[src/rtl/demux_pkg.sv]
// Shared types and constants for the demux select sequencer.
package demux_pkg;

    localparam int SEL_W_DEF = 3;
    localparam int NUM_CH    = 2 ** SEL_W_DEF;

    typedef enum logic [1:0] {
        ST_IDLE  = 2'd0,
        ST_DRIVE = 2'd1,
        ST_GAP   = 2'd2
    } state_e;

    // Width of a down counter that must hold the larger of the two phase lengths.
    function automatic int cnt_width(input int hold, input int gap);
        int m;
        m = (hold > gap) ? hold : gap;
        return $clog2(m + 32'sd1);
    endfunction

endpackage

[src/rtl/demux_hold_timer.sv]
// Loadable down counter; expired marks the last cycle of a loaded phase.
module demux_hold_timer
    import demux_pkg::*;
#(
    parameter int CNT_W = 3
) (
    input  logic             clk,
    input  logic             rst_n,
    input  logic             load,
    input  logic [CNT_W-1:0] load_val,
    output logic             expired,
    output logic             expire_next
);

    localparam logic [CNT_W-1:0] CNT_ONE = CNT_W'(1);

    logic [CNT_W-1:0] cnt_q;
    logic [CNT_W-1:0] cnt_d;

    // Next count: load wins, otherwise count down and park at zero.
    always_comb begin
        cnt_d = cnt_q;
        if (load) begin
            cnt_d = load_val;
        end else if (cnt_q != '0) begin
            cnt_d = cnt_q - CNT_ONE;
        end else begin
            cnt_d = cnt_q;
        end
    end

    assign expired     = (cnt_q == CNT_ONE);
    assign expire_next = (cnt_d == CNT_ONE);

    // Counter register with synchronous reset.
    always_ff @(posedge clk) begin
        if (!rst_n) begin
            cnt_q <= '0;
        end else begin
            cnt_q <= cnt_d;
        end
    end

endmodule

[src/rtl/demux_sel_sequencer.sv]
// Drives a 1xN demux select/data pair: one request per handshake, held for a
// fixed time, then a break-before-make gap; optional round-robin channel sweep.
module demux_sel_sequencer
    import demux_pkg::*;
#(
    parameter int SEL_W       = SEL_W_DEF,
    parameter int HOLD_CYCLES = 4,
    parameter int GAP_CYCLES  = 1
) (
    input  logic             clk,
    input  logic             rst_n,
    input  logic             in_valid,
    output logic             in_ready,
    input  logic             in_data,
    input  logic [SEL_W-1:0] in_chan,
    input  logic             auto_mode,
    output logic [SEL_W-1:0] sel,
    output logic             d_out,
    output logic             busy,
    output logic             done,
    output logic             sweep_done
);

    localparam int               CNT_W    = cnt_width(HOLD_CYCLES, GAP_CYCLES);
    localparam logic [CNT_W-1:0] HOLD_V   = CNT_W'(HOLD_CYCLES);
    localparam logic [CNT_W-1:0] GAP_V    = CNT_W'(GAP_CYCLES);
    localparam logic             HAS_GAP  = (GAP_CYCLES > 32'sd0);
    localparam logic [SEL_W-1:0] SEL_ONE  = SEL_W'(1);
    localparam logic [SEL_W-1:0] LAST_CH  = '1;

    state_e           state_q, state_d;
    logic [SEL_W-1:0] sel_q, sel_d;
    logic [SEL_W-1:0] ptr_q, ptr_d;
    logic             data_q, data_d;
    logic             auto_q, auto_d;
    logic             in_ready_q, in_ready_d;
    logic             d_out_q, d_out_d;
    logic             busy_q, busy_d;
    logic             done_q, done_d;
    logic             sweep_q, sweep_d;

    logic             accept_s;
    logic             load_s;
    logic [CNT_W-1:0] load_val_s;
    logic             expired_s;
    logic             expire_next_s;

    assign accept_s = in_valid && in_ready_q;

    demux_hold_timer #(
        .CNT_W (CNT_W)
    ) u_timer (
        .clk         (clk),
        .rst_n       (rst_n),
        .load        (load_s),
        .load_val    (load_val_s),
        .expired     (expired_s),
        .expire_next (expire_next_s)
    );

    // Next state, request latches, pointer and timer loads.
    always_comb begin
        state_d    = state_q;
        sel_d      = sel_q;
        ptr_d      = ptr_q;
        data_d     = data_q;
        auto_d     = auto_q;
        load_s     = 1'b0;
        load_val_s = HOLD_V;
        case (state_q)
            ST_IDLE: begin
                if (accept_s) begin
                    state_d    = ST_DRIVE;
                    load_s     = 1'b1;
                    load_val_s = HOLD_V;
                    data_d     = in_data;
                    auto_d     = auto_mode;
                    if (auto_mode) begin
                        sel_d = ptr_q;
                        ptr_d = ptr_q + SEL_ONE;
                    end else begin
                        sel_d = in_chan;
                    end
                end else begin
                    state_d = ST_IDLE;
                end
            end
            ST_DRIVE: begin
                if (expired_s) begin
                    if (HAS_GAP) begin
                        state_d    = ST_GAP;
                        load_s     = 1'b1;
                        load_val_s = GAP_V;
                    end else begin
                        state_d = ST_IDLE;
                    end
                end else begin
                    state_d = ST_DRIVE;
                end
            end
            ST_GAP: begin
                if (expired_s) begin
                    state_d = ST_IDLE;
                end else begin
                    state_d = ST_GAP;
                end
            end
            default: begin
                state_d = ST_IDLE;
            end
        endcase
    end

    // Output values for the coming cycle; done marks the final busy cycle.
    always_comb begin
        in_ready_d = (state_d == ST_IDLE);
        busy_d     = (state_d != ST_IDLE);
        d_out_d    = (state_d == ST_DRIVE) ? data_d : 1'b0;
        done_d     = ((state_d == ST_GAP) || ((state_d == ST_DRIVE) && !HAS_GAP)) && expire_next_s;
        sweep_d    = done_d && auto_d && (sel_d == LAST_CH);
    end

    // State and output registers, synchronous reset.
    always_ff @(posedge clk) begin
        if (!rst_n) begin
            state_q    <= ST_IDLE;
            sel_q      <= '0;
            ptr_q      <= '0;
            data_q     <= 1'b0;
            auto_q     <= 1'b0;
            in_ready_q <= 1'b0;
            d_out_q    <= 1'b0;
            busy_q     <= 1'b0;
            done_q     <= 1'b0;
            sweep_q    <= 1'b0;
        end else begin
            state_q    <= state_d;
            sel_q      <= sel_d;
            ptr_q      <= ptr_d;
            data_q     <= data_d;
            auto_q     <= auto_d;
            in_ready_q <= in_ready_d;
            d_out_q    <= d_out_d;
            busy_q     <= busy_d;
            done_q     <= done_d;
            sweep_q    <= sweep_d;
        end
    end

    assign in_ready   = in_ready_q;
    assign sel        = sel_q;
    assign d_out      = d_out_q;
    assign busy       = busy_q;
    assign done       = done_q;
    assign sweep_done = sweep_q;

endmodule

[config.mk]
export PLATFORM = ihp-sg13g2
export DESIGN_NAME = demux_sel_sequencer
export DESIGN_NICKNAME = d
export VERILOG_FILES = /design/src/rtl/demux_pkg.sv /design/src/rtl/demux_hold_timer.sv /design/src/rtl/demux_sel_sequencer.sv
export SDC_FILE = /design/constraint.sdc
export NUM_CORES = 1
export LEC_CHECK = 0
export ABC_AREA = 1
export BUFFER_PORTS_ARGS = -buffer_cell sg13g2_buf_4
export CORE_AREA = 22 22 85 88
export CTS_CLUSTER_DIAMETER = 40
export DETAILED_ROUTE_END_ITERATION = 10
export DIE_AREA = 0 0 107 110
export HOLD_SLACK_MARGIN = 0.1
export PLACE_DENSITY = 0.72
export SETUP_SLACK_MARGIN = 0.4
export SYNTH_ARGS = -nofsm -noshare
export SYNTH_HDL_FRONTEND = slang
export SYNTH_SLANG_ARGS = --single-unit
[constraint.sdc]
create_clock -name clk -period 0.8 [get_ports clk]
set_input_delay 0.04 -clock clk [delete_from_list [all_inputs] [get_ports clk]]
set_output_delay 0.04 -clock clk [all_outputs]
set_load 0.05 [all_outputs]
# Word level (Yosys, flattened, before mapping)
# Index checks and enable logic that the tools add are counted.
dict set report classes {
  n_addsub 2
  muxes 18
  n_reduce_logical 10
  eq_ne 7
}
# operator n
set ops {}
lappend ops {{$mux W3} 7}
lappend ops {{$mux W1} 7}
lappend ops {{$eq A3 B1 Y1 const B} 2}
lappend ops {{$pmux W2 S3} 1}
lappend ops {{$eq A2 B1 Y1 const B} 2}
lappend ops {{$eq A2 B2 Y1 const B} 2}
lappend ops {{$logic_and A1 B1 Y1} 4}
lappend ops {{$logic_not A2 Y1} 2}
lappend ops {{$mux W2} 2}
lappend ops {{$add A3 B1 Y3 const B} 1}
lappend ops {{$eq A3 B3 Y1 const B} 1}
lappend ops {{$reduce_and A3 Y1} 1}
lappend ops {{$reduce_bool A3 Y1} 1}
lappend ops {{$sub A3 B1 Y3 const B} 1}
lappend ops {{$pmux W1 S2} 1}
lappend ops {{$reduce_and A2 Y1} 1}
lappend ops {{$reduce_bool A2 Y1} 1}
dict set report word_totals {
  input_bits 8
  output_inout_bits 8
  register_bits 18
}

# Logic depth before layout (Yosys ltp)
dict set report depth {
  word_depth 8
  depth_mapped 8
  mapped_depth_nobuf 8
}

# Modules after synthesis
# A second synthesis with hierarchy kept.
dict set report unflattened {
  hier_cells 111
  hier_area_um2 1660.1
}
# mod instances cells_per_inst area_per_inst_um2
set by_module_without_submodules {}
lappend by_module_without_submodules {demux_sel_sequencer 1 86 1328.1}
lappend by_module_without_submodules {demux_hold_timer 1 25 332.0}

# Least setup slack after synthesis
# Ideal clock, no wire load.
dict set report synth_timing {
  path_type {reg-to-reg}
  from {register in_ready_q, in the netlist in_ready}
  to {register sweep_q, in the netlist sweep_done}
  setup_ns 0.121
  path_buffers 0
  setup_slack_ns -0.152
  t_arrival_ns 0.831
  stages_incl_launch_ff 9
  t_required_ns 0.679
  synth_period_minus_slack_ns 0.952
  path_cell_list {dfrbpq_1 > nand2_2 > inv_2 > nand2_2 > nor2_2 > nor2_1 > nor2_2 > nand2_1 > nor2_1}
}
dict set report synth_between {
  elab_chain_cells 8
}
# item line
set synth_rtl {}
lappend synth_rtl {{from (decl)} demux_sel_sequencer.sv:36} ;# logic in_ready_q, in_ready_d;
lappend synth_rtl {{from (signal assigned)} demux_sel_sequencer.sv:142} ;# in_ready_q <= in_ready_d;
lappend synth_rtl {{$logic_and A1 B1 Y1 (*)} demux_sel_sequencer.sv:48} ;# assign accept_s = in_valid && in_ready_q;
lappend synth_rtl {{$mux W1} demux_sel_sequencer.sv:72} ;# if (accept_s) begin
lappend synth_rtl {{$pmux W1 S2} demux_sel_sequencer.sv:70} ;# case (state_q)
lappend synth_rtl {{$mux W3} demux_hold_timer.sv:23} ;# if (load) begin
lappend synth_rtl {{$eq A3 B1 Y1} demux_hold_timer.sv:33} ;# assign expire_next = (cnt_d == CNT_ONE);
lappend synth_rtl {{$logic_and A1 B1 Y1} demux_sel_sequencer.sv:119} ;# done_d = ((state_d == ST_GAP) || ((state_d == ST_DRIVE) && !HAS_GAP)) && expire_next_s;
lappend synth_rtl {{$logic_and A1 B1 Y1} demux_sel_sequencer.sv:120} ;# sweep_d = done_d && auto_d && (sel_d == LAST_CH);
lappend synth_rtl {{$logic_and A1 B1 Y1 (*)} demux_sel_sequencer.sv:120}
lappend synth_rtl {{to (signal assigned)} demux_sel_sequencer.sv:146} ;# sweep_q <= sweep_d;
lappend synth_rtl {{to (decl)} demux_sel_sequencer.sv:40} ;# logic sweep_q, sweep_d;
# Every way passes the cells marked *; elsewhere a longest branch is shown, timed or not.
# A chain may end at the register's enable or synchronous reset.

# Worst setup path after layout
dict set report layout_timing {
  from {register state_q[0]}
  to {register sweep_q, in the netlist sweep_done}
}
dict set report layout_between {
  elab_chain_cells 7
}
# item line
set layout_rtl {}
lappend layout_rtl {{from (decl)} demux_sel_sequencer.sv:31} ;# state_e state_q, state_d;
lappend layout_rtl {{from (signal assigned)} demux_sel_sequencer.sv:137} ;# state_q <= state_d;
lappend layout_rtl {{$eq A2 B1 Y1 or $logic_not A2 Y1 (tied branches)} demux_sel_sequencer.sv:70}
lappend layout_rtl {{$pmux W1 S2 or $mux W3 (tied branches)} -}
lappend layout_rtl {{$mux W3} demux_hold_timer.sv:23}
lappend layout_rtl {{$eq A3 B1 Y1} demux_hold_timer.sv:33}
lappend layout_rtl {{$logic_and A1 B1 Y1} demux_sel_sequencer.sv:119}
lappend layout_rtl {{$logic_and A1 B1 Y1} demux_sel_sequencer.sv:120}
lappend layout_rtl {{$logic_and A1 B1 Y1 (*)} demux_sel_sequencer.sv:120}
# Marked as above.

==> run metrics <==
slack of the worst reg-to-reg path -0.07 ns; Pre-Repair DR Iteration Count 4; grt total ovfl 0; status complete, but fails checks; Post-Synthesis Cell Area 1590 um2; Inst Count DP 149; setup violators final 12; Initial Utilization between 30% and 40%; CTS buffer count 5; failing checks hold timing, setup timing; crit path capture type register; FF-to-FF path depth 7; vias approximately 780; clock power share about 18%; area occupied by multi-input gates 693 um2; port bufs 15; htree depth 2; f_max 1150 MHz; worst-path fanout max 3; Die Height 110 um; worst r2r src state_q[0]$_SDFF_PN0_; Logic pwr share 15.3%; DR vias/cell 4.75; CP Class reg -> reg; Yosys cell types 18; max cap viols 0; Seq cells post-synth 18; leakage 122 nW; Worst setup SP type register; CP Cell Sequence inv_1 > nor2_1 > nand3_1 > buf_2 > a21oi_2 > nand2_2 > nor2_2; Starting DRT DRC Count 51; Worst-Skew Late Latency 0.20 ns; cell internal pwr 1.54 mW; CTS tree done; Net Sw Frac between 20% and 30%; RR Endpoint sweep_done$_SDFF_PN0_; Clk pin slew, worst setup/hold paths approximately 0.07 ns; Peak supply drop 11300 uV; final number of hold-violating endpoints 1; cell count after synthesis 105; Finished Layout Cells 165; TritonCTS Sinks 18; Inserted Diodes 0; core area just over 4000 um2; most frequent cells in the layout 18 x tiehi, 17 x buf_1, 13 x inv_1, 13 x nand2_1, 12 x nor2_2; initial antenna violation count 0; nets 173; max-fanout violation count 0; final worst-path cycle share 109%; post-synthesis sequential area ratio 55.6%; syn avg cell area 15.1 um2; Slew Viols, Final 0; Tmin final between 0.8 and 0.9 ns; Rel. slew slack 93.8%; GRT Overall Usage 4.07%; # IOs 16; Final ANT Viol Nets 0; DR WL/cell 18.9 um; WHS -0.00531 ns; clk buf depth 2; Hold Path Stages 3; fraction of layout cells with a size suffix above 1 40.0%; number of remaining DRC errors 0; final worst setup slack -0.0733 ns; crit path from state_q[0]$_SDFF_PN0_; DP HPWL 2240 um; Seq pwr share about two thirds; FF/Latch Area 902 um2; WL final 3130 um; number of well taps 0; pwr/cell area 836 nW/um2; Worst Skew around 0.015 ns; vias in the first global route 784; peak per-stage delay on the critical path 0.21 ns; Layout area overhead 46.0%; row cnt 17; Worst Setup EP sweep_done$_SDFF_PN0_; pre-CTS setup slack -0.0829 ns; Critical Path RT 0.87 ns; largest net degree at the start of global routing 8; gpl congestion roughly 0.47; Hold Path Class in -> reg; Tightest Pin Transition 0.156 ns; Slowest-stage cell, CP dfrbpq_2; clk root buf buf_2; Psw 390 uW; synth warn 1; FILL cells approximately 230; first-pass GRT wire length 4970 um; chip width 107 um; CP Data Arrival Time 0.95 ns; leading cell type in the layout, fill and taps excluded tiehi; RSZ-0062 raised after global routing yes; DIE AREA ~12000 um2
[area by class of cell]
cell class                 instances  area share [%]
clock inverter                     2           0.470
sequential                        18            38.9
timing repair buffer              37            19.8
clock buffer                       5            1.96
tie                               18            5.64
multi-input combinational         72            29.9
inverter                          13            3.21
[sequential cells by signal, summed over array words and instances (netlist names)]
| name | flops |
|---|---|
| ptr_q | 3 |
| sel | 3 |
| u_timer.cnt_q | 3 |
| state_q | 2 |
| auto_q | 1 |
| busy | 1 |
| d_out | 1 |
| data_q | 1 |
| done | 1 |
| in_ready | 1 |
| sweep_done | 1 |
[cell families after synthesis]
group	Yosys count	share of synthesized area [%]
AO/OA/AOI/OAI	8	4.58
other	1	0.458
buffers and inverters	14	5.03
AND/OR/NAND/NOR	62	32.5
flip-flops	18	55.6
XOR/XNOR	2	1.83
[how the worst min path moves through the flow]
stage | startpoint | to
after floorplan | rst_n | ptr_q[1]$_SDFFE_PN0P_
after global placement | rst_n | ptr_q[1]$_SDFFE_PN0P_
final | rst_n | ptr_q[1]$_SDFFE_PN0P_
after detailed placement | rst_n | ptr_q[1]$_SDFFE_PN0P_
after CTS | rst_n | ptr_q[1]$_SDFFE_PN0P_
after global routing | rst_n | ptr_q[1]$_SDFFE_PN0P_
[cells in the mapped netlist]
library cell / instances / share of area, %
a21oi_1: 5 / 2.9
and3_1: 1 / 0.80
buf_1: 1 / 0.46
dfrbpq_1: 18 / 56
inv_1: 12 / 4.1
inv_2: 1 / 0.46
nand2_1: 21 / 9.6
nand2_2: 3 / 2.1
nand2b_1: 4 / 2.3
nand3_1: 2 / 1.1
nor2_1: 17 / 7.8
nor2_2: 5 / 3.4
nor2b_1: 5 / 2.9
nor2b_2: 1 / 0.80
nor3_1: 3 / 1.7
o21ai_1: 3 / 1.7
tiehi: 1 / 0.46
xnor2_1: 2 / 1.8
[per-layer routing]
layer / wire length [um] / up-vias / global-route usage (%)
Metal1: - / 435 / -
Metal2: 2010 / 327 / 12.8
Metal3: 1010 / 22 / 4.46
Metal4: 109 / 0 / 0
Metal5: 0 / - / 0
[metrics by stage]
stage	hold slack [ns]	area (um2)	total power, mW	util (%)	TNS (ns)
floorplan	0.127	1720	1.45	-	-0.0798
global placement	0.201	2030	1.54	50.2	-0.0930
detailed placement	0.212	2030	1.55	50.2	-0.276
CTS	-0.0111	2240	1.93	55.5	-0.284
global route	-0.0180	2320	2.00	57.3	-1.47
finish	-0.00531	2320	1.94	57.3	-0.475
[critical path: cells and delay by family, from the launching register on]
| kind | cells | cell delay, ns |
|---|---|---|
| buffers and inverters | 2 | 0.14 |
| flip-flops | 1 | 0.21 |
| AO/OA/AOI/OAI | 1 | 0.08 |
| AND/OR/NAND/NOR | 4 | 0.31 |
[what timing repair did]
item                                   CTS  global route
endpoints found under the hold margin    4             4
setup buffers                            6             3
pin swaps                               10             7
gates resized for setup                 23            17
setup endpoints to repair               26            26
[power groups by stage]
stage          combinational (mW)  clock (mW)  sequential (mW)
3_5_place_dp                0.238           0             1.31
4_1_cts                     0.274       0.356             1.30
2_1_floorplan               0.109           0             1.34
6_report                    0.297       0.339             1.30
3_3_place_gp                0.231           0             1.31
5_1_grt                     0.323       0.380             1.30
Note: power is estimated with default switching activity, not from simulation.
